The PDK used here is IHP SG13G2 with a modified .lib file: the timing, capacitance and power values were changed, while the .lef, .gds and wire RC files are unchanged. All results below are for the modified .lib, and differ from what the original PDK gives.

File: src/rtl/ccm_ctr_dec.sv
// ccm_ctr_dec: byte-serial CCM counter-mode decryptor with optional CBC-MAC tag check
// Ports:
//   clk, reset (async, active-high)
//   msg_start/msg_length/ctr_nonce/ctr_flag : message header, latched on msg_start in IDLE
//   key_aes     : block key, stable for the whole message
//   in_data/in_en/in_ready : ciphertext (then tag) byte stream, taken when in_en & in_ready
//   out_data/out_en/out_last : plaintext byte stream, MS byte of each block first
//   busy        : high whenever a message is in progress
//   tag_done/tag_ok : one-cycle tag verdict
// Build option: define CCM_TAG_CHECK_EN to add the MAC chain and the 16-byte tag phase.
module ccm_ctr_dec #(
    parameter int WIDTH       = 8,
    parameter int WIDTH_NONCE = 100,
    parameter int WIDTH_FLAG  = 8,
    parameter int WIDTH_COUNT = 20,
    parameter int WK          = WIDTH_NONCE + WIDTH_FLAG + WIDTH_COUNT
) (
    input  logic                   clk,
    input  logic                   reset,
    input  logic                   msg_start,
    input  logic [WIDTH-1:0]       msg_length,
    input  logic [WIDTH_NONCE-1:0] ctr_nonce,
    input  logic [WIDTH_FLAG-1:0]  ctr_flag,
    input  logic [WK-1:0]          key_aes,
    input  logic [WIDTH-1:0]       in_data,
    input  logic                   in_en,
    output logic                   in_ready,
    output logic [WIDTH-1:0]       out_data,
    output logic                   out_en,
    output logic                   out_last,
    output logic                   busy,
    output logic                   tag_done,
    output logic                   tag_ok
);
    localparam int NB = WK / WIDTH;
    localparam int NW = $clog2(NB + 1);
    localparam logic [NW-1:0] NB_M1 = NW'(NB - 1);

    typedef enum logic [2:0] {IDLE, LOAD, XOR, EMIT, TAG} state_t;

    state_t                 r_state;
    logic [WIDTH-1:0]       r_rem;
    logic [WIDTH_COUNT-1:0] r_cnt;
    logic [WIDTH_FLAG-1:0]  r_flag;
    logic [WIDTH_NONCE-1:0] r_nonce;
    logic [WK-1:0]          r_blk;
    logic [WK-1:0]          r_p;
    logic [NW-1:0]          r_n;
    logic [NW-1:0]          r_k;
    logic                   w_acc;
    logic                   w_blk_end;
    logic [WK-1:0]          w_p;

    assign w_acc     = in_en & in_ready;
    // block closes on its 16th byte or on the message's last byte
    assign w_blk_end = (r_n == NB_M1) || (r_rem == WIDTH'(1));
    assign w_p       = r_blk ^ key_aes ^ {r_flag, r_nonce, r_cnt};
    assign busy      = (r_state != IDLE);

`ifdef CCM_TAG_CHECK_EN
    logic [WK-1:0] r_x;
    logic [WK-1:0] w_mask;
    logic [WK-1:0] w_x_next;
    logic [WK-1:0] w_tag;
    // MAC absorbs the plaintext with the pad bytes of a short block zeroed
    assign w_mask   = ~({WK{1'b1}} >> (WIDTH * int'(r_n)));
    assign w_x_next = r_x ^ (w_p & w_mask) ^ key_aes;
    // received tag with its last byte still on in_data, unmasked by E(K, C0)
    assign w_tag    = {r_blk[WK-1:WIDTH], in_data} ^ key_aes ^ {r_flag, r_nonce, {WIDTH_COUNT{1'b0}}};
`endif

    always_ff @(posedge clk or posedge reset) begin
        if (reset) begin
            r_state  <= IDLE;
            r_rem    <= '0;
            r_cnt    <= WIDTH_COUNT'(1);
            r_flag   <= '0;
            r_nonce  <= '0;
            r_blk    <= '0;
            r_p      <= '0;
            r_n      <= '0;
            r_k      <= '0;
            in_ready <= 1'b0;
            out_data <= '0;
            out_en   <= 1'b0;
            out_last <= 1'b0;
            tag_done <= 1'b0;
            tag_ok   <= 1'b0;
`ifdef CCM_TAG_CHECK_EN
            r_x      <= '0;
`endif
        end else begin
            case (r_state)
                IDLE: begin
                    tag_done <= 1'b0;
                    tag_ok   <= 1'b0;
                    if (msg_start) begin
                        r_cnt   <= WIDTH_COUNT'(1);
                        r_rem   <= msg_length;
                        r_flag  <= ctr_flag;
                        r_nonce <= ctr_nonce;
                        r_blk   <= '0;
                        r_n     <= '0;
`ifdef CCM_TAG_CHECK_EN
                        r_x      <= {ctr_flag, ctr_nonce, WIDTH_COUNT'(msg_length)} ^ key_aes;
                        r_state  <= (msg_length != '0) ? LOAD : TAG;
                        in_ready <= 1'b1;
`else
                        r_state  <= (msg_length != '0) ? LOAD : IDLE;
                        in_ready <= (msg_length != '0);
`endif
                    end
                end
                LOAD: begin
                    if (w_acc) begin
                        r_blk[WK-1-WIDTH*int'(r_n) -: WIDTH] <= in_data;
                        r_rem <= r_rem - 1'b1;
                        r_n   <= r_n + 1'b1;
                        if (w_blk_end) begin
                            r_state  <= XOR;
                            in_ready <= 1'b0;
                        end
                    end
                end
                XOR: begin
                    // first plaintext byte is registered here so out_en rises two cycles after the last accept
                    r_p      <= w_p;
                    r_cnt    <= r_cnt + 1'b1;
                    out_data <= w_p[WK-1 -: WIDTH];
                    out_en   <= 1'b1;
                    out_last <= (r_n == NW'(1)) && (r_rem == '0);
                    r_k      <= NW'(1);
                    r_state  <= EMIT;
`ifdef CCM_TAG_CHECK_EN
                    r_x      <= w_x_next;
`endif
                end
                EMIT: begin
                    if (r_k == r_n) begin
                        out_en   <= 1'b0;
                        out_last <= 1'b0;
                        out_data <= '0;
                        r_blk    <= '0;
                        r_n      <= '0;
`ifdef CCM_TAG_CHECK_EN
                        r_state  <= (r_rem != '0) ? LOAD : TAG;
                        in_ready <= 1'b1;
`else
                        r_state  <= (r_rem != '0) ? LOAD : IDLE;
                        in_ready <= (r_rem != '0);
`endif
                    end else begin
                        out_data <= r_p[WK-1-WIDTH*int'(r_k) -: WIDTH];
                        out_last <= (r_k == r_n - 1'b1) && (r_rem == '0);
                        r_k      <= r_k + 1'b1;
                    end
                end
`ifdef CCM_TAG_CHECK_EN
                TAG: begin
                    if (w_acc) begin
                        r_blk[WK-1-WIDTH*int'(r_n) -: WIDTH] <= in_data;
                        r_n <= r_n + 1'b1;
                        if (r_n == NB_M1) begin
                            tag_done <= 1'b1;
                            tag_ok   <= (w_tag == r_x);
                            in_ready <= 1'b0;
                            r_state  <= IDLE;
                        end
                    end
                end
`endif
                default: r_state <= IDLE;
            endcase
        end
    end
endmodule
File: config.mk
export PLATFORM = ihp-sg13g2
export DESIGN_NAME = ccm_ctr_dec
export DESIGN_NICKNAME = d
export VERILOG_FILES = /design/src/rtl/ccm_ctr_dec.sv
export SDC_FILE = /design/constraint.sdc
export NUM_CORES = 1
export LEC_CHECK = 0
export BUFFER_PORTS_ARGS = -buffer_cell sg13g2_buf_2
export CAP_MARGIN = 10
export CORE_MARGIN = 20
export CORE_UTILIZATION = 63
export CTS_CLUSTER_SIZE = 7
export DETAILED_ROUTE_END_ITERATION = 16
export GPL_TIMING_DRIVEN = 0
export LIB_FILES = /design/modified/sg13g2_stdcell_typ_1p20V_25C.lib
export PLACE_DENSITY = 0.89
export SLEW_MARGIN = 15
export SYNTH_ARGS = -nofsm -noshare
export SYNTH_HDL_FRONTEND = slang
export SYNTH_SLANG_ARGS = --single-unit
File: constraint.sdc
create_clock -name clk -period 13.4 [get_ports clk]
set_clock_uncertainty 0.2 [all_clocks]
set_input_delay 1.34 -clock clk [delete_from_list [all_inputs] [get_ports clk]]
set_output_delay 1.34 -clock clk [all_outputs]
set_load 0.02 [all_outputs]
File: ihp-sg13g2_excerpts/config.mk
# Excerpt of ihp-sg13g2/config.mk
# A value set with ?= is a default, which the design's own settings replace.
export DONT_USE_CELLS += \
sg13g2_lgcp_1 \
sg13g2_sighold \
sg13g2_slgcp_1 \
sg13g2_dfrbp_2
export CORE_MARGIN ?= 17.5
export PLACE_DENSITY ?= 0.65
export MIN_ROUTING_LAYER    ?= Metal2
export MAX_ROUTING_LAYER    ?= Metal5
File: ihp-sg13g2_excerpts/tech.lef
# Excerpt of ihp-sg13g2/lef/sg13g2_tech.lef
LAYER Metal2
  TYPE ROUTING ;
  DIRECTION VERTICAL ;
  PITCH 0.48 ;
  WIDTH 0.20 ;
END Metal2
LAYER Metal3
  TYPE ROUTING ;
  DIRECTION HORIZONTAL ;
  PITCH 0.42 ;
  WIDTH 0.20 ;
END Metal3
LAYER Metal4
  TYPE ROUTING ;
  DIRECTION VERTICAL ;
  PITCH 0.48 ;
  WIDTH 0.20 ;
END Metal4
LAYER Metal5
  TYPE ROUTING ;
  DIRECTION HORIZONTAL ;
  PITCH 0.42 ;
  WIDTH 0.20 ;
END Metal5
# Excerpt of ihp-sg13g2/lef/sg13g2_stdcell.lef
SITE CoreSite
  CLASS CORE ;
  SIZE 0.48 BY 3.78 ;
END CoreSite
File: ihp-sg13g2_excerpts/setRC.tcl
# Excerpt of ihp-sg13g2/setRC.tcl
# kohm/um and pF/um, for estimates until the routed wires are extracted.
set_layer_rc -layer Metal2 -resistance 2.53519E-03 -capacitance 1.69121E-04
set_layer_rc -layer Metal3 -resistance 1.54329E-03 -capacitance 1.82832E-04
set_layer_rc -layer Metal4 -resistance 6.31424E-04 -capacitance 1.66454E-04
set_layer_rc -layer Metal5 -resistance 6.84051E-04 -capacitance 8.57431E-05
set_wire_rc -signal -resistance 2.07259E-03 -capacitance 1.73072E-04
set_wire_rc -clock -resistance 2.48603E-03 -capacitance 1.44812E-04
File: ihp-sg13g2_excerpts/modified/cells.lib
/* modified .lib (not the original values) */
/* An excerpt, not the whole library; the values are the modified ones that the flow read. Cells:
   for some kinds of gate, the type with the most instances after synthesis (run 1). Some cells of
   the worst setup path after layout (run 1) are included. Delay tables are given for some arcs of
   that path, cut to the rows and columns near its slews and loads. The other tables are samples,
   cut to their first index points. Everything else is left out. */
/* /design/modified/sg13g2_stdcell_typ_1p20V_25C.lib (modified) */
library (sg13g2_stdcell_typ_1p20V_25C) {
  delay_model : table_lookup;
  capacitive_load_unit (1,pf);
  leakage_power_unit : "1pW";
  time_unit : "1ns";
  voltage_unit : "1V";
  nom_voltage : 1.2;
  power_lut_template (POWER_7x7ds1) {
    variable_1 : input_transition_time;
    variable_2 : total_output_net_capacitance;
  }
  lu_table_template (TIMING_DELAY_7x7ds1) {
    variable_1 : input_net_transition;
    variable_2 : total_output_net_capacitance;
  }
  power_lut_template (passive_POWER_7x1ds1) {
    variable_1 : input_transition_time;
  }
  cell (sg13g2_a21oi_1) {
    area : 9.072;
    cell_leakage_power : 88.1473;
    pin (Y) {
      direction : "output";
      function : "!((A1*A2)+B1)";
      timing () {
        related_pin : "A1";
        timing_sense : negative_unate;
        timing_type : combinational;
        cell_rise (TIMING_DELAY_7x7ds1) {
          index_1 ("0.0186, 0.0966");
          index_2 ("0.001, 0.0234");
          values ( \
            "0.0370591, 0.141175", \
            "0.0573918, 0.166818" \
          );
        }
      }
    }
    pin (A1) {
      direction : "input";
      capacitance : 0.00455102;
      rise_capacitance : 0.00450874;
      fall_capacitance : 0.0045933;
    }
    pin (A2) {
      direction : "input";
      capacitance : 0.00460473;
      rise_capacitance : 0.00467469;
      fall_capacitance : 0.00453477;
    }
    pin (B1) {
      direction : "input";
      capacitance : 0.00434622;
      rise_capacitance : 0.00445269;
      fall_capacitance : 0.00423976;
    }
  }
  cell (sg13g2_and2_1) {
    area : 9.072;
    cell_leakage_power : 85.3182;
    pin (X) {
      direction : "output";
      function : "(A*B)";
      timing () {
        related_pin : "A";
        timing_sense : positive_unate;
        timing_type : combinational;
        cell_rise (TIMING_DELAY_7x7ds1) {
          index_1 ("0.0186, 0.0966, 0.174");
          index_2 ("0.001, 0.0234, 0.039");
          values ( \
            "0.0444193, 0.0905049, 0.119786", \
            "0.0659864, 0.112724, 0.141954", \
            "0.0801394, 0.127431, 0.156812" \
          );
        }
      }
    }
    pin (A) {
      direction : "input";
      capacitance : 0.00272054;
      rise_capacitance : 0.00272248;
      fall_capacitance : 0.00271859;
    }
    pin (B) {
      direction : "input";
      capacitance : 0.00271365;
      rise_capacitance : 0.00277077;
      fall_capacitance : 0.00265653;
    }
  }
  cell (sg13g2_buf_1) {
    area : 7.2576;
    cell_leakage_power : 80.5314;
    pin (X) {
      direction : "output";
      function : "A";
      timing () {
        related_pin : "A";
        timing_sense : positive_unate;
        timing_type : combinational;
        cell_rise (TIMING_DELAY_7x7ds1) {
          index_1 ("0.0186, 0.0966");
          index_2 ("0.039, 0.0648, 0.108, 0.18, 0.3");
          values ( \
            "0.14618, 0.212353, 0.322891, 0.507121, 0.813895", \
            "0.177445, 0.243515, 0.354222, 0.538362, 0.845434" \
          );
        }
      }
    }
    pin (A) {
      direction : "input";
      capacitance : 0.00269343;
      rise_capacitance : 0.00272835;
      fall_capacitance : 0.00265852;
    }
  }
  cell (sg13g2_buf_16) {
    area : 45.36;
    pin (X) {
      direction : "output";
      function : "A";
      timing () {
        related_pin : "A";
        timing_sense : positive_unate;
        timing_type : combinational;
        cell_rise (TIMING_DELAY_7x7ds1) {
          index_1 ("0.174, 0.3294, 0.6408, 1.263, 2.5074");
          index_2 ("0.001, 0.3744, 0.624");
          values ( \
            "0.108584, 0.179591, 0.219863", \
            "0.141249, 0.216173, 0.256121", \
            "0.186144, 0.270483, 0.309834", \
            "0.246416, 0.345407, 0.38563", \
            "0.329122, 0.448808, 0.491282" \
          );
        }
      }
    }
    pin (A) {
      direction : "input";
      capacitance : 0.0202894;
      rise_capacitance : 0.0206296;
      fall_capacitance : 0.0199492;
    }
  }
  cell (sg13g2_buf_2) {
    area : 9.072;
    pin (X) {
      direction : "output";
      function : "A";
      timing () {
        related_pin : "A";
        timing_sense : positive_unate;
        timing_type : combinational;
        cell_rise (TIMING_DELAY_7x7ds1) {
          index_1 ("0.0186, 0.0966, 0.174");
          index_2 ("0.001, 0.0468");
          values ( \
            "0.0515828, 0.116106", \
            "0.0860277, 0.151545", \
            "0.108314, 0.175195" \
          );
        }
      }
    }
    pin (A) {
      direction : "input";
      capacitance : 0.00311692;
      rise_capacitance : 0.00316897;
      fall_capacitance : 0.00306487;
    }
  }
  cell (sg13g2_dfrbpq_1) {
    area : 48.9888;
    cell_leakage_power : 444.149;
    pin (Q) {
      direction : "output";
      function : "IQ";
      timing () {
        related_pin : "CLK";
        timing_sense : non_unate;
        timing_type : rising_edge;
        cell_rise (TIMING_DELAY_7x7ds1) {
          index_1 ("0.0186, 0.0966, 0.174");
          index_2 ("0.001, 0.0234");
          values ( \
            "0.139118, 0.197185", \
            "0.172556, 0.231135", \
            "0.195401, 0.253873" \
          );
        }
      }
    }
    pin (CLK) {
      direction : "input";
      capacitance : 0.00324053;
      rise_capacitance : 0.00347414;
      fall_capacitance : 0.00296797;
      internal_power () {
        rise_power (passive_POWER_7x1ds1) {
          index_1 ("0.0186, 0.0966");
          values ( \
            "0.0117096, 0.0113001" \
          );
        }
      }
    }
    pin (D) {
      direction : "input";
      capacitance : 0.00166096;
      rise_capacitance : 0.00164915;
      fall_capacitance : 0.00167277;
    }
    pin (RESET_B) {
      direction : "input";
      capacitance : 0.00595139;
      rise_capacitance : 0.00596301;
      fall_capacitance : 0.0059417;
    }
    ff (IQ,IQN) {
      clear : "RESET_B'";
      clocked_on : "CLK";
      next_state : "D";
    }
  }
  cell (sg13g2_inv_1) {
    area : 5.4432;
    cell_leakage_power : 42.8422;
    pin (Y) {
      direction : "output";
      function : "!(A)";
      timing () {
        related_pin : "A";
        timing_sense : negative_unate;
        timing_type : combinational;
        cell_rise (TIMING_DELAY_7x7ds1) {
          index_1 ("0.0186, 0.0966");
          index_2 ("0.001, 0.0234, 0.039");
          values ( \
            "0.0168631, 0.0696155, 0.105072", \
            "0.0326634, 0.104451, 0.14132" \
          );
        }
      }
    }
    pin (A) {
      direction : "input";
      capacitance : 0.00335492;
      rise_capacitance : 0.00341546;
      fall_capacitance : 0.00329438;
    }
  }
  cell (sg13g2_mux2_1) {
    area : 18.144;
    cell_leakage_power : 270.973;
    pin (X) {
      direction : "output";
      function : "(!S*A0)+(S*A1)";
      timing () {
        related_pin : "A0";
        timing_sense : positive_unate;
        timing_type : combinational;
        cell_rise (TIMING_DELAY_7x7ds1) {
          index_1 ("0.0186, 0.0966, 0.174");
          index_2 ("0.001, 0.0234, 0.039");
          values ( \
            "0.0668757, 0.126655, 0.16423", \
            "0.0969375, 0.156998, 0.194655", \
            "0.117394, 0.178211, 0.215989" \
          );
        }
      }
    }
    pin (A0) {
      direction : "input";
      capacitance : 0.00386496;
      rise_capacitance : 0.00392398;
      fall_capacitance : 0.00380593;
    }
    pin (A1) {
      direction : "input";
      capacitance : 0.00400961;
      rise_capacitance : 0.00406839;
      fall_capacitance : 0.00395082;
    }
    pin (S) {
      direction : "input";
      capacitance : 0.00701993;
      rise_capacitance : 0.00708426;
      fall_capacitance : 0.0069556;
    }
  }
  cell (sg13g2_nand2_1) {
    area : 7.2576;
    cell_leakage_power : 69.8712;
    pin (Y) {
      direction : "output";
      function : "!(A*B)";
      timing () {
        related_pin : "A";
        timing_sense : negative_unate;
        timing_type : combinational;
        cell_rise (TIMING_DELAY_7x7ds1) {
          index_1 ("0.0186, 0.0966, 0.174");
          index_2 ("0.001, 0.0234");
          values ( \
            "0.0161298, 0.0616708", \
            "0.031031, 0.0919542", \
            "0.0384673, 0.115949" \
          );
        }
      }
    }
    pin (A) {
      direction : "input";
      capacitance : 0.00412688;
      rise_capacitance : 0.00418653;
      fall_capacitance : 0.00406723;
    }
    pin (B) {
      direction : "input";
      capacitance : 0.00425871;
      rise_capacitance : 0.00442732;
      fall_capacitance : 0.00409009;
    }
  }
  cell (sg13g2_nor3_1) {
    area : 9.072;
    cell_leakage_power : 56.0996;
    pin (Y) {
      direction : "output";
      function : "!(A+B+C)";
    }
    pin (A) {
      direction : "input";
      capacitance : 0.00358307;
      rise_capacitance : 0.00353445;
      fall_capacitance : 0.00363167;
    }
    pin (B) {
      direction : "input";
      capacitance : 0.00359649;
      rise_capacitance : 0.00358505;
      fall_capacitance : 0.00360794;
    }
    pin (C) {
      direction : "input";
      capacitance : 0.00344952;
      rise_capacitance : 0.00354165;
      fall_capacitance : 0.00335739;
    }
  }
  cell (sg13g2_nor3_2) {
    area : 16.3296;
    pin (Y) {
      direction : "output";
      function : "!(A+B+C)";
      timing () {
        related_pin : "C";
        timing_sense : negative_unate;
        timing_type : combinational;
        cell_rise (TIMING_DELAY_7x7ds1) {
          index_1 ("0.0966, 0.174");
          index_2 ("0.001, 0.0468, 0.078");
          values ( \
            "0.0535361, 0.217786, 0.324008", \
            "0.0645191, 0.241355, 0.347533" \
          );
        }
      }
    }
    pin (A) {
      direction : "input";
      capacitance : 0.00685403;
      rise_capacitance : 0.00677575;
      fall_capacitance : 0.00693231;
    }
    pin (B) {
      direction : "input";
      capacitance : 0.00684464;
      rise_capacitance : 0.00684268;
      fall_capacitance : 0.00684659;
    }
    pin (C) {
      direction : "input";
      capacitance : 0.0066305;
      rise_capacitance : 0.00683435;
      fall_capacitance : 0.00642664;
    }
  }
  cell (sg13g2_o21ai_1) {
    area : 9.072;
    cell_leakage_power : 117.775;
    pin (Y) {
      direction : "output";
      function : "!((A1+A2)*B1)";
      timing () {
        related_pin : "A2";
        timing_sense : negative_unate;
        timing_type : combinational;
        cell_fall (TIMING_DELAY_7x7ds1) {
          index_1 ("0.0186, 0.0966, 0.174, 0.3294");
          index_2 ("0.001, 0.0234, 0.039");
          values ( \
            "0.0444343, 0.15105, 0.223582", \
            "0.0706991, 0.190677, 0.264145", \
            "0.0850566, 0.223347, 0.300297", \
            "0.102041, 0.275956, 0.362172" \
          );
        }
      }
      internal_power () {
        related_pin : "B1";
        rise_power (POWER_7x7ds1) {
          index_1 ("0.0186, 0.0966, 0.174");
          index_2 ("0.001, 0.0234");
          values ( \
            "0.00100116, 0.00130476", \
            "0.000910496, 0.00116523", \
            "0.000998151, 0.00107972" \
          );
        }
      }
    }
    pin (A1) {
      direction : "input";
      capacitance : 0.00438302;
      rise_capacitance : 0.00450343;
      fall_capacitance : 0.0042626;
    }
    pin (A2) {
      direction : "input";
      capacitance : 0.00434278;
      rise_capacitance : 0.0045858;
      fall_capacitance : 0.00409976;
    }
    pin (B1) {
      direction : "input";
      capacitance : 0.00417252;
      rise_capacitance : 0.00428951;
      fall_capacitance : 0.00405553;
    }
  }
  cell (sg13g2_or3_1) {
    area : 12.7008;
    cell_leakage_power : 67.0577;
    pin (X) {
      direction : "output";
      function : "(A+B+C)";
      timing () {
        related_pin : "A";
        timing_sense : positive_unate;
        timing_type : combinational;
        cell_rise (TIMING_DELAY_7x7ds1) {
          index_1 ("0.0186, 0.0966");
          index_2 ("0.001, 0.0234, 0.039");
          values ( \
            "0.0393794, 0.0806402, 0.107303", \
            "0.0643196, 0.105821, 0.13246" \
          );
        }
      }
    }
    pin (A) {
      direction : "input";
      capacitance : 0.00396917;
      rise_capacitance : 0.00398536;
      fall_capacitance : 0.003953;
    }
    pin (B) {
      direction : "input";
      capacitance : 0.00386727;
      rise_capacitance : 0.0039235;
      fall_capacitance : 0.00381105;
    }
    pin (C) {
      direction : "input";
      capacitance : 0.00367671;
      rise_capacitance : 0.00382407;
      fall_capacitance : 0.00352937;
    }
  }
  cell (sg13g2_tielo) {
    area : 7.2576;
    cell_leakage_power : 35.8658;
    pin (L_LO) {
      direction : "output";
      function : "0";
    }
  }
  cell (sg13g2_xnor2_1) {
    area : 14.5152;
    cell_leakage_power : 128.546;
    pin (Y) {
      direction : "output";
      function : "!(A^B)";
      timing () {
        related_pin : "A";
        timing_sense : non_unate;
        timing_type : combinational;
        cell_rise (TIMING_DELAY_7x7ds1) {
          index_1 ("0.0186, 0.0966");
          index_2 ("0.001, 0.0234, 0.039");
          values ( \
            "0.056028, 0.192007, 0.284637", \
            "0.0843959, 0.22514, 0.318145" \
          );
        }
      }
      internal_power () {
        related_pin : "B";
        rise_power (POWER_7x7ds1) {
          index_1 ("0.0186, 0.0966");
          index_2 ("0.001, 0.0234");
          values ( \
            "0.00493189, 0.00491139", \
            "0.00472283, 0.00482057" \
          );
        }
      }
    }
    pin (A) {
      direction : "input";
      capacitance : 0.00730833;
      rise_capacitance : 0.00735147;
      fall_capacitance : 0.00726518;
    }
    pin (B) {
      direction : "input";
      capacitance : 0.0066148;
      rise_capacitance : 0.00664249;
      fall_capacitance : 0.00658711;
    }
  }
}
Results with the modified .lib:
Cells and area after synthesis (run 1), for the excerpt's cell types
Instances and area
  dfrbpq_1: number 415, area 20330.4 µm²
  o21ai_1: number 316, area 2866.8 µm²
  nand2_1: number 221, area 1603.9 µm²
  xnor2_1: number 204, area 2961.1 µm²
  mux2_1: number 124, area 2249.9 µm²
  a21oi_1: number 107, area 970.7 µm²
  inv_1: number 87, area 473.6 µm²
  nor3_1: number 76, area 689.5 µm²
  buf_1: number 72, area 522.5 µm²
  buf_2: number 49, area 444.5 µm²
  and2_1: number 29, area 263.1 µm²
  buf_16: number 11, area 499.0 µm²
  or3_1: number 5, area 63.5 µm²
  nor3_2: number 1, area 16.3 µm²
  tielo: number 1, area 7.3 µm²
  other types (26): number 373, area 5754.7 µm²
  total: number 2091, area 39716.6 µm²

Cell delays on the worst setup path of the routed design (run 1)
Loads are pin plus wire capacitance. Wire resistance can move a delay away from a plain table lookup.
Start of the path
  path type: input to register
  arrival at the input port: 1.3400 ns
Arc by arc
  buf_2: timing arc A -> X, transitions rise -> rise, wire delay to the input 0.0000 ns, input slew 0.0001 ns, load capacitance 0.0171 pF, cell delay 0.0659 ns
  and2_1: timing arc A -> X, transitions rise -> rise, wire delay to the input 0.0003 ns, input slew 0.0408 ns, load capacitance 0.0059 pF, cell delay 0.0606 ns
  o21ai_1: timing arc A2 -> Y, transitions rise -> fall, wire delay to the input 0.0000 ns, input slew 0.0251 ns, load capacitance 0.0173 pF, cell delay 0.1246 ns
  nor3_2: timing arc C -> Y, transitions fall -> rise, wire delay to the input 0.0003 ns, input slew 0.1305 ns, load capacitance 0.0132 pF, cell delay 0.1033 ns
  buf_8: timing arc A -> X, transitions rise -> rise, wire delay to the input 0.0002 ns, input slew 0.0978 ns, load capacitance 0.0383 pF, cell delay 0.1000 ns
  buf_1: timing arc A -> X, transitions rise -> rise, wire delay to the input 0.0006 ns, input slew 0.0318 ns, load capacitance 0.0696 pF, cell delay 0.2292 ns
  buf_16: timing arc A -> X, transitions rise -> rise, wire delay to the input 0.0009 ns, input slew 0.2636 ns, load capacitance 0.0400 pF, cell delay 0.1349 ns
  buf_1: timing arc A -> X, transitions rise -> rise, wire delay to the input 0.0001 ns, input slew 0.0322 ns, load capacitance 0.1801 pF, cell delay 0.5104 ns
  buf_16: timing arc A -> X, transitions rise -> rise, wire delay to the input 0.0019 ns, input slew 0.6720 ns, load capacitance 0.0280 pF, cell delay 0.1952 ns
  buf_1: timing arc A -> X, transitions rise -> rise, wire delay to the input 0.0004 ns, input slew 0.0448 ns, load capacitance 0.0538 pF, cell delay 0.1943 ns
  o21ai_1: timing arc A2 -> Y, transitions rise -> fall, wire delay to the input 0.0007 ns, input slew 0.2056 ns, load capacitance 0.0140 pF, cell delay 0.1729 ns
  o21ai_1: timing arc B1 -> Y, transitions fall -> rise, wire delay to the input 0.0003 ns, input slew 0.1338 ns, load capacitance 0.0056 pF, cell delay 0.0886 ns
End of the path
  arrival time: 3.3259 ns
  required time: 13.4575 ns
  slack: 10.1316 ns

Results with the modified .lib:
==> results.ini, run 1 <==
[global_routing]
grt_overflow = 0
grt_pass1_vias = 18700
antenna_found_initial = 0
grt_usage_pct = 16.1
grt_pass1_wl_um = 155000
grt_max_degree = 17

[finish]
fin_nets = 2898
syn2layout_area_growth_pct = 19.2
utilization_pct = 76.9
drive_gt1_share_pct = 18.2
diodes = 0

[drt]
via_count = 19300
ant_nets = 0
drt_wl_total_um = 108000
drt-vias-per-instance = 7.29
drc = 0
drt_iter0_drc = 2083
wl_metal2_um = 48700
metal3_length_um = 45500
wl_metal4_um = 12000
wl_per_cell_um = 40.7
first_pass_iters = 5

[setup_path]
startpoint = in_en
reg2reg_from = r_k[0]
cp-end-kind = flip-flop
required_ns = 13.46
cp.arrival_ns = 3.33
critPathKind = in -> reg
cp-start-kind = input pin
cp_max_fo = 8

[timing]
maxSlewViolCount = 0
maxSlewHeadroom_pct = 73.2
grt_setup_unrepaired = no
drv_fanout = 1
timing.final.crit_period_ns = 3.27
period_share_pct = 24.4
final-setup-viol-count = 0
tightest_slew_ns = 0.672
layout_setup_ws_ns = 10.13
fmax_ghz = 0.306
setup_tns_ns = 0
finalHoldViolCount = 0

[yosys]
synth_compound_area_share_pct = 12.9
synthMuxAreaShare_pct = 8.73
yosys.area_share.simple_pct = 9.26
netlist_instances = 2091
synth_comb_area_leader = compound AO/OA/AOI/OAI gates
ys_dominant_reg_cell = dfrbpq_1
synth-xor-area-share_pct = 9.76
synth.distinct_cells = 41
synth-seq-cells = 415
syn_avg_cell_area_um2 = 19.0
syn_area_mm2 = 0.0397
yosysSeqAreaShare_pct = 51.2
ys_warn_count = 1

[die]
fp.dieH_um = 291
start_util_pct = 64.5
tapCellCount = 0
io_pins = 270
num_rows = 65
die_area_mm2 = 0.0847
core_region_area_mm2 = 0.0616
die_w_um = 291

[outcome]
status = complete, but fails checks
violations = max-fanout violations

[min_path]
worstHoldStart = r_p[80]
min_path_type = reg -> reg

[clock_network]
cts_setup_buffers = 0
cts_hold_buf = 0
cts_tree = built
clockBufferDepth = 3
root_buffer = buf_8
clk_pin_slew_worst_paths_ns = 0.02
cts_resized = 0
cts_made_buffers = 77
clkLatencyLatePin_ns = 0.39
cts_max_level = 4
cts_sinks = 415

[power]
power_density_mw_per_mm2 = 101
leakage_nw = 961
ir_drop_mv = 3.36

[placement]
place_hpwl_um = 79000
gp_congestion = 0.575
dp_slack_ns = 9.78
io_buffers = 266

[job]
drv_cap = 0

cell usage in the layout, fill, tap and decap left out, types with 3 or more instances in the layout:
master	synthesis	final
a21o_1	85	85
inv_1	87	87
buf_1	72	277
mux2_1	124	124
xor2_1	63	63
a22oi_1	15	15
buf_2	49	315
or2_1	4	4
and3_1	3	3
dfrbpq_1	415	415
buf_16	11	92
or3_1	5	5
buf_8	36	37
nand3b_1	11	11
nor4_1	4	4
nand3_1	18	18
nor2b_1	3	3
xnor2_1	204	204
nor3_1	76	76
o21ai_1	316	316
nand2b_1	9	9
dlygate4sd2_1	4	4
and2_1	29	29
nand4_1	7	7
a21oi_1	107	107
mux4_1	32	32
nand2_1	221	221
buf_4	25	25
nor2_1	38	38
cell families after synthesis:
kind of cell / Yosys count
buffers and inverters: 285
AOI/OAI and AO/OA: 527
xor gates and xnor gates: 267
muxes: 156
DFF: 415
other: 1
and+or+nand+nor: 440
state kept, by name (all words and copies together), names as in the netlist:
register	cells
in_ready	1
out_data	8
out_en	1
out_last	1
r_blk	128
r_cnt	20
r_flag	8
r_k	5
r_n	5
r_nonce	100
r_p	128
r_rem	8
r_state	2
cell usage after synthesis (9+ instances only):
cell type  count  area share, %
a21o_1        85            2.7
a21oi_1      107            2.4
a22oi_1       15           0.41
and2_1        29           0.66
buf_1         72            1.3
buf_16        11            1.3
buf_2         49            1.1
buf_4         25           0.91
buf_8         36            2.1
dfrbpq_1     415             51
inv_1         87            1.2
mux2_1       124            5.7
mux4_1        32            3.1
nand2_1      221            4.0
nand2b_1       9           0.21
nand3_1       18           0.41
nand3b_1      11           0.35
nor2_1        38           0.69
nor3_1        76            1.7
o21ai_1      316            7.2
xnor2_1      204            7.5
xor2_1        63            2.3
critical path, cell delays in order:
cell and delay [ns]:
buf_2 0.07, and2_1 0.06, o21ai_1 0.12, nor3_2 0.10, buf_8 0.10, buf_1 0.23, buf_16 0.13, buf_1 0.51
buf_16 0.20, buf_1 0.19, o21ai_1 0.17, o21ai_1 0.09
area by class of cell:
class / count / area (um2)
inverters: 88 / 481
fillers: 2121 / 14200
multi-input cells: 1390 / 16200
flip-flops and latches: 415 / 20300
repair buffers: 471 / 3900
clock buffers: 82 / 3700
plain buffers: 197 / 2740
tie cells: 2 / 14.5
worst paths after layout:
| check | to | slack (ns) | cells past startpoint |
|---|---|---|---|
| max in group asynchronous | out_data[5] | 10.64 | 8 |
| min in group asynchronous | r_p[55] | 1.34 | 4 |
| max | r_blk[84] | 10.13 | 12 |
| min | r_p[80] | 0.06 | 2 |
| min reg2reg | r_p[80] | 0.06 | 2 |
| max reg2reg | r_blk[84] | 10.34 | 13 |
power breakdown:
group	total [mW]	internal (mW)	switching, mW
clock	1.00	0.530	0.470
combinational	1.26	0.385	0.872
sequential	2.51	2.32	0.185
total	4.76	3.24	1.53
metrics by stage:
step	power (mW)	cells	hold WS, ns	instance area, um2
global placement	3.61	2358	0.0521	42100
finish	4.76	2645	0.0646	47300
detailed placement	3.67	2563	0.0577	43600
global route	4.87	2645	0.0707	47300
CTS	4.70	2645	0.0642	47300
floorplan	3.29	2092	0.0444	39700
layer usage:
layer / global-route usage [%] / share of wire [%]
Metal2: 39.3 / 45
Metal3: 24.3 / 42
Metal4: 2.48 / 11
Metal5: 0.311 / 1.2
Note: power is estimated with default switching activity, not from simulation.
==> run 2: changes to the inputs <==
- CORE_UTILIZATION: 63 -> 53
- PLACE_DENSITY: 0.89 -> 0.79
- clock period: 13.4 -> 2.85 ns (I/O delays scaled with it)
Results with the modified .lib:
==> run 2 against run 1 <==
The flow still finishes with violations (max-fanout violations). Clock power grew to 4.7 times the previous value. Sequential share of layout area shrank 2.0 points. Register-to-register slack worse by 10 ns. Routed wire length shrank 3.0%. Critical path type is now reg -> reg. Critical endpoint is now r_blk[82]. Largest power group unchanged. Highest routed layer unchanged.
==> results.ini, run 2 (synthesis results as in run 1) <==
[die]
fp.dieH_um = 314  ; +7.8%
core_region_area_mm2 = 0.0733  ; +19%
die_w_um = 314  ; +7.8%
die_area_mm2 = 0.0984  ; +16%
start_util_pct = 54.2  ; -10 points
tapCellCount = 0  ; unchanged
io_pins = 270  ; unchanged
num_rows = 71  ; +9.2%

[timing]
fmax_ghz = 0.369
tightest_slew_ns = 0.560  ; -0.112 ns
drv_fanout = 1  ; unchanged
maxSlewHeadroom_pct = 77.7  ; +4.5 points
layout_setup_ws_ns = 0.137  ; -10.0 ns
setup_tns_ns = 0  ; unchanged
finalHoldViolCount = 0  ; unchanged
final-setup-viol-count = 0  ; unchanged
grt_setup_unrepaired = no
maxSlewViolCount = 0  ; unchanged
timing.final.crit_period_ns = 2.71
period_share_pct = 95.2

[clock_network]
root_buffer = buf_8
cts_made_buffers = 77  ; unchanged
clk_pin_slew_worst_paths_ns = 0.02  ; about the same
cts_sinks = 415  ; unchanged
cts_setup_buffers = 0  ; unchanged
clkLatencyLatePin_ns = 0.40  ; about the same
clockBufferDepth = 3  ; unchanged
cts_max_level = 4  ; unchanged
cts_tree = built

[setup_path]
reg2reg_from = r_k[0]
cp-end-kind = flip-flop
startpoint = r_k[0]
cp_max_fo = 8  ; unchanged
cp.arrival_ns = 2.78  ; -0.55 ns
required_ns = 2.91  ; -10.55 ns
critPathKind = reg -> reg
cp-start-kind = flip-flop

[drt]
first_pass_iters = 5  ; unchanged
drt-vias-per-instance = 6.69  ; -8.3%
via_count = 18600  ; -3.3%
ant_nets = 0  ; unchanged
drc = 0  ; unchanged
wl_per_cell_um = 37.4  ; -7.9%
drt_wl_total_um = 104000  ; -3.0%
drt_iter0_drc = 1594  ; -23%

[power]
power_density_mw_per_mm2 = 448  ; +350%
fin_total_pwr_mw = 22.2  ; +370%
leakage_nw = 1330  ; +38%
ir_drop_mv = 18.4  ; +450%

[finish]
drive_gt1_share_pct = 17.3  ; -0.85 points
fin_nets = 3040  ; +4.9%
top_regs = r_blk x128, r_p x128, r_nonce x100
layout_common_cells = dfrbpq_1 (415), buf_2 (316), o21ai_1 (316), buf_1 (280), nand2_1 (221)
layout_commonest_cell = dfrbpq_1
diodes = 0  ; unchanged
syn2layout_area_growth_pct = 24.9

[min_path]
min_path_type = in -> reg
worstHoldStart = key_aes[36]

[global_routing]
antenna_found_initial = 0  ; unchanged
grt_pass1_vias = 18900  ; +0.94%
grt_overflow = 0  ; unchanged
grt_max_degree = 17  ; unchanged
grt_pass1_wl_um = 151000  ; -2.3%
grt_usage_pct = 13.6  ; -2.5 points

[outcome]
status = complete, but fails checks
violations = max-fanout violations

[placement]
io_buffers = 266  ; unchanged
dp_slack_ns = -0.0992  ; -9.88 ns
place_hpwl_um = 79300  ; +0.43%
gp_congestion = 0.566  ; -1.5%

[job]
drv_cap = 0  ; unchanged

-- run 2: changes by cell type in the layout (fill, tap and decap cells not counted), sizes merged --
cell	change
buf	+4
dlygate4sd3	+138
-- run 2: repair_timing --
item | in CTS | in global routing
hold buffers | 137 | 1
endpoints found under the setup margin | 40 | 0
hold endpoints to repair | 139 | 1
resized for setup | 1 | 0
-- run 2: worst paths after layout --
| check | endpoint | slack, ns | depth (start not counted) |
|---|---|---|---|
| max | r_blk[82] | 0.14 | 13 |
| min | r_p[36] | 0.02 | 4 |
| max reg2reg | r_blk[82] | 0.14 | 13 |
| min reg2reg | r_p[77] | 0.06 | 2 |
| max in group asynchronous | r_blk[64] | 1.35 | 8 |
| min in group asynchronous | r_p[8] | 0.36 | 4 |
-- run 2: where the power goes --
part	internal (mW)	total [mW]	switching, mW
clock	2.49	4.69	2.20
combinational	1.87	5.80	3.93
sequential	10.9	11.7	0.834
total	15.3	22.2	6.96
-- run 2: layer usage --
| metal | wire length [um] | share of wire, % | global-route usage (%) | vias to the layer above |
|---|---|---|---|---|
| Metal1 | - | - | - | 8840 |
| Metal5 | 839 | 0.80 | 0.303 | - |
| Metal4 | 8020 | 7.7 | 1.21 | 47 |
| Metal3 | 45700 | 44 | 21.2 | 921 |
| Metal2 | 49800 | 48 | 33.0 | 8836 |
-- run 2: layout make-up --
cell class | instances | area [um2]
Sequential cell | 415 | 20300
Clock buffer | 82 | 3700
Fill cell | 3168 | 23700
Multi-Input combinational cell | 1390 | 16200
Buffer | 197 | 2740
Timing Repair Buffer | 613 | 6190
Inverter | 88 | 486
Tie cell | 2 | 14.5
-- run 2: through the flow --
step | std cells | area [um2] | utilization, % | hold slack [ns]
after floorplan | 2092 | 39700 | - | 0.0444
after global placement | 2358 | 42100 | 57.5 | 0.0523
after detailed placement | 2567 | 43700 | 59.6 | 0.0574
after CTS | 2786 | 49600 | 67.7 | 0.0000178
after global routing | 2787 | 49600 | 67.7 | 0.00304
final | 2787 | 49600 | 67.7 | 0.0182
-- run 2: critical path, cell delays in order, from the launching register on --
cell      delay (ns)
dfrbpq_1        0.17
buf_8           0.08
buf_1           0.32
xnor2_1         0.22
nand2_1         0.15
nor3_2          0.11
buf_8           0.10
buf_1           0.22
buf_16          0.13
buf_2           0.29
buf_16          0.15
buf_1           0.19
o21ai_1         0.17
o21ai_1         0.08
==> run 3: changes to the inputs <==
- ABC_AREA: unset -> 1
- CELL_PAD_IN_SITES_DETAIL_PLACEMENT: unset -> 0
- CELL_PAD_IN_SITES_GLOBAL_PLACEMENT: unset -> 1
- CORE_UTILIZATION: 53 -> 43
- PLACE_DENSITY: 0.79 -> 0.8
Results with the modified .lib:
==> run 3 against run 2 <==
The flow still finishes with violations (max-fanout violations). Clock-buffer cell count unchanged. Final cell count up 2.1%. Routed wire length shrank 1.8%. Worst setup slack improved by 0.071 ns. Register-to-register slack improved by 0.07 ns. Power increased by 3.8%. Cell area shrank 5.0%. First-iteration DRC count is 33% lower. Combinational power up 7.9%. Sequential share of layout area up 2.2 points. Non-clock buffer count down 100. Die area rose by 15%. Critical path type unchanged. Critical endpoint is now r_blk[122].
==> results.ini, run 3 <==
[outcome]
status = complete, but fails checks
violations = max-fanout violations

[min_path]
holdPathStages = 3  ; -1
worstHoldStart = key_aes[23]
min_path_type = in -> reg
min_to = r_p[23]

[job]
drv_cap = 0  ; unchanged

[yosys]
synthTopCellsByArea = dfrbpq_1 (54%), xnor2_1 (6.7%), o21ai_1 (5.3%)
syn_area_mm2 = 0.0378  ; -4.9%
synth_top_area_share_pct = 53.8  ; +2.6 points
synth.distinct_cells = 36  ; -12%
netlist_instances = 2198  ; +5.1%
yosysSeqAreaShare_pct = 53.8  ; +2.6 points
synth-seq-cells = 415  ; unchanged
yosysTopAreaCell = dfrbpq_1
syn_avg_cell_area_um2 = 17.2  ; -9.5%
ys_dominant_reg_cell = dfrbpq_1
ys_warn_count = 1  ; unchanged
post-synth-top-count-cell = dfrbpq_1
netlist_top_cells_count = dfrbpq_1 (415), nor2_1 (252), o21ai_1 (220)

[die]
tapCellCount = 0  ; unchanged
die_w_um = 336  ; +7.2%
fp.dieH_um = 336  ; +7.2%
core_region_area_mm2 = 0.0862  ; +18%
io_pins = 270  ; unchanged
die_area_mm2 = 0.113  ; +15%
start_util_pct = 43.8  ; -10 points
num_rows = 77  ; +8.5%

[finish]
drive_gt1_share_pct = 15.4  ; -2.0 points
diodes = 0  ; unchanged
layout_commonest_cell = dfrbpq_1
fin_area_mm2 = 0.0471  ; -5.0%
layout_common_cells = dfrbpq_1 (415), buf_2 (285), buf_1 (279), nor2_1 (252), o21ai_1 (220)
top_regs = r_blk x128, r_p x128, r_nonce x100
fin_nets = 3099  ; +1.9%
syn2layout_area_growth_pct = 24.7

[timing]
fmax_ghz = 0.378  ; +2.7%
tightest_slew_ns = 0.437  ; -0.123 ns
period_share_pct = 92.7  ; -2.5 points
timing.final.crit_period_ns = 2.64  ; -0.0707 ns
grt_setup_unrepaired = no
setup_tns_ns = 0  ; unchanged
maxSlewHeadroom_pct = 82.6  ; +4.9 points
finalHoldViolCount = 0  ; unchanged
final-setup-viol-count = 0  ; unchanged
drv_fanout = 1  ; unchanged
maxSlewViolCount = 0  ; unchanged

[global_routing]
grt_pass1_wl_um = 147000  ; -2.7%
antenna_found_initial = 0  ; unchanged
grt_overflow = 0  ; unchanged
grt_max_degree = 17  ; unchanged
grt_pass1_vias = 18500  ; -1.9%
grt_usage_pct = 11.7  ; -1.9 points

[placement]
place_hpwl_um = 82700  ; +4.2%
post_dp_cell_area_mm2 = 0.0415  ; -4.9%
gp_congestion = 0.535  ; -5.5%
io_buffers = 259  ; -2.6%

[power]
p_comb_share_pct = 27.1  ; +1.0 points
seq_power_share_pct = 52.6  ; -0.2 points
clkPwrFrac_pct = 20.3  ; -0.8 points
p_switching_mw = 7.59  ; +8.9%
power_density_mw_per_mm2 = 490  ; +9.3%
switching_share_pct = 32.9  ; +1.6 points
leakage_nw = 1840  ; +39%
p_int_mw = 15.5  ; +1.4%
ir_drop_mv = 30.9  ; +67%

[setup_path]
cp_slowest_cell = buf_1
required_ns = 2.83  ; -0.08 ns
critPathKind = reg -> reg
critical_path.cell_chain = buf_8, buf_1, inv_2, nor2_2, buf_8, buf_1, inv_2, nor2_1, buf_2, buf_1, buf_1, buf_1, nand3_1, o21ai_1
cp-end-kind = flip-flop
r2r-end = r_blk[122]
reg2reg_from = r_state[0]
cp_common_cell = buf_1
cp_max_fo = 8  ; unchanged
r2r_slack_ns = 0.21  ; +0.07 ns
cp-start-kind = flip-flop
reg2regPathDepth = 14  ; +1
cp.arrival_ns = 2.62  ; -0.16 ns
cpPeakStageDelay_ns = 0.28  ; -0.04 ns

[clock_network]
cts_sinks = 415  ; unchanged
cts_max_level = 4  ; unchanged
cts_made_buffers = 77  ; unchanged
clockBufferDepth = 3  ; unchanged
clk_pin_slew_worst_paths_ns = 0.02  ; about the same
clkLatencyLatePin_ns = 0.31  ; -0.09 ns
root_buffer = buf_16
cts_tree = built

[drt]
drt_wl_total_um = 102000  ; -1.8%
first_pass_iters = 4  ; -1
wl_per_cell_um = 36.0  ; -3.8%
via_count = 17900  ; -3.9%
drt-vias-per-instance = 6.30  ; -5.9%
drc = 0  ; unchanged
drt_iter0_drc = 1066  ; -33%
ant_nets = 0  ; unchanged

-- run 3: changes by cell type after synthesis, moves of 29 or more --
cell,delta
mux2_1,-50
xnor2_1,-29
nand3_1,+160
nor3_1,-56
o21ai_1,-96
a21o_1,-81
a21oi_1,+94
mux4_1,-32
nor2_1,+214
inv_1,+30
-- run 3: layout make-up --
type                            instances  area [um2]
Timing Repair Buffer                  565        5610
Multi-Input combinational cell       1502       15000
Tie cell                                2        14.5
Sequential cell                       415       20300
Buffer                                145        1620
Fill cell                            4623       39100
Inverter                              135         816
Clock buffer                           82        3720
-- run 3: worst max path at each step --
stage | slack [ns] | startpoint | end | cells after the start
CTS | 0.16 | r_state[0] | r_blk[67] | 14
global placement | -0.31 | reset | r_nonce[93] | 2
global route | 0.06 | r_state[0] | r_blk[99] | 14
floorplan | 0.50 | reset | in_ready | 1
detailed placement | 0.20 | r_state[0] | r_blk[67] | 14
finish | 0.21 | r_state[0] | r_blk[122] | 14
-- run 3: worst max-delay path, delay by kind of cell (launching register included) --
kind,cells,cell delay [ns]
compound gates,1,0.13
flops,1,0.17
buf+inv,10,1.75
simple gates,3,0.28
-- run 3: kinds of logic after synthesis --
| kind of cell | Yosys count | synth area share (%) |
|---|---|---|
| AOI/OAI and AO/OA | 437 | 10.6 |
| xor gates and xnor gates | 255 | 9.80 |
| buffers and inverters | 280 | 6.43 |
| DFF | 415 | 53.8 |
| muxes | 74 | 3.55 |
| other | 1 | 0.0192 |
| and+or+nand+nor | 736 | 15.8 |
-- run 3: metrics by stage --
stage	setup WS, ns	hold slack [ns]	instances	total power, mW	utilization, %
after floorplan	0.496	0.0385	2199	16.0	-
after global placement	-0.314	0.0412	2458	17.9	46.6
after detailed placement	0.204	0.0477	2650	18.2	48.2
after CTS	0.165	0.000434	2846	23.0	54.7
after global routing	0.0581	0.00605	2846	24.0	54.7
final	0.207	0.0452	2846	23.1	54.7
-- run 3: what timing repair did --
action                                 4_1_cts  5_1_grt
hold buffers                               114        0
setup buffers                                0        0
endpoints found under the hold margin      115        0
setup endpoints to repair                    0        3
resized for setup                            0        1
-- run 3: per-layer routing --
layer	wire length, um	vias up	global-route usage [%]
Metal4	5680	12	0.909
Metal2	49600	8411	27.4
Metal3	47100	592	19.2
Metal1	-	8904	-
Metal5	74	-	0
-- run 3: power groups by stage --
stage	Clock, mW	Combinational, mW	Sequential [mW]
2_1_floorplan	0	4.03	11.9
3_3_place_gp	0	5.67	12.2
3_5_place_dp	0	6.06	12.2
4_1_cts	4.68	6.18	12.1
5_1_grt	4.89	6.82	12.3
6_report	4.67	6.26	12.1
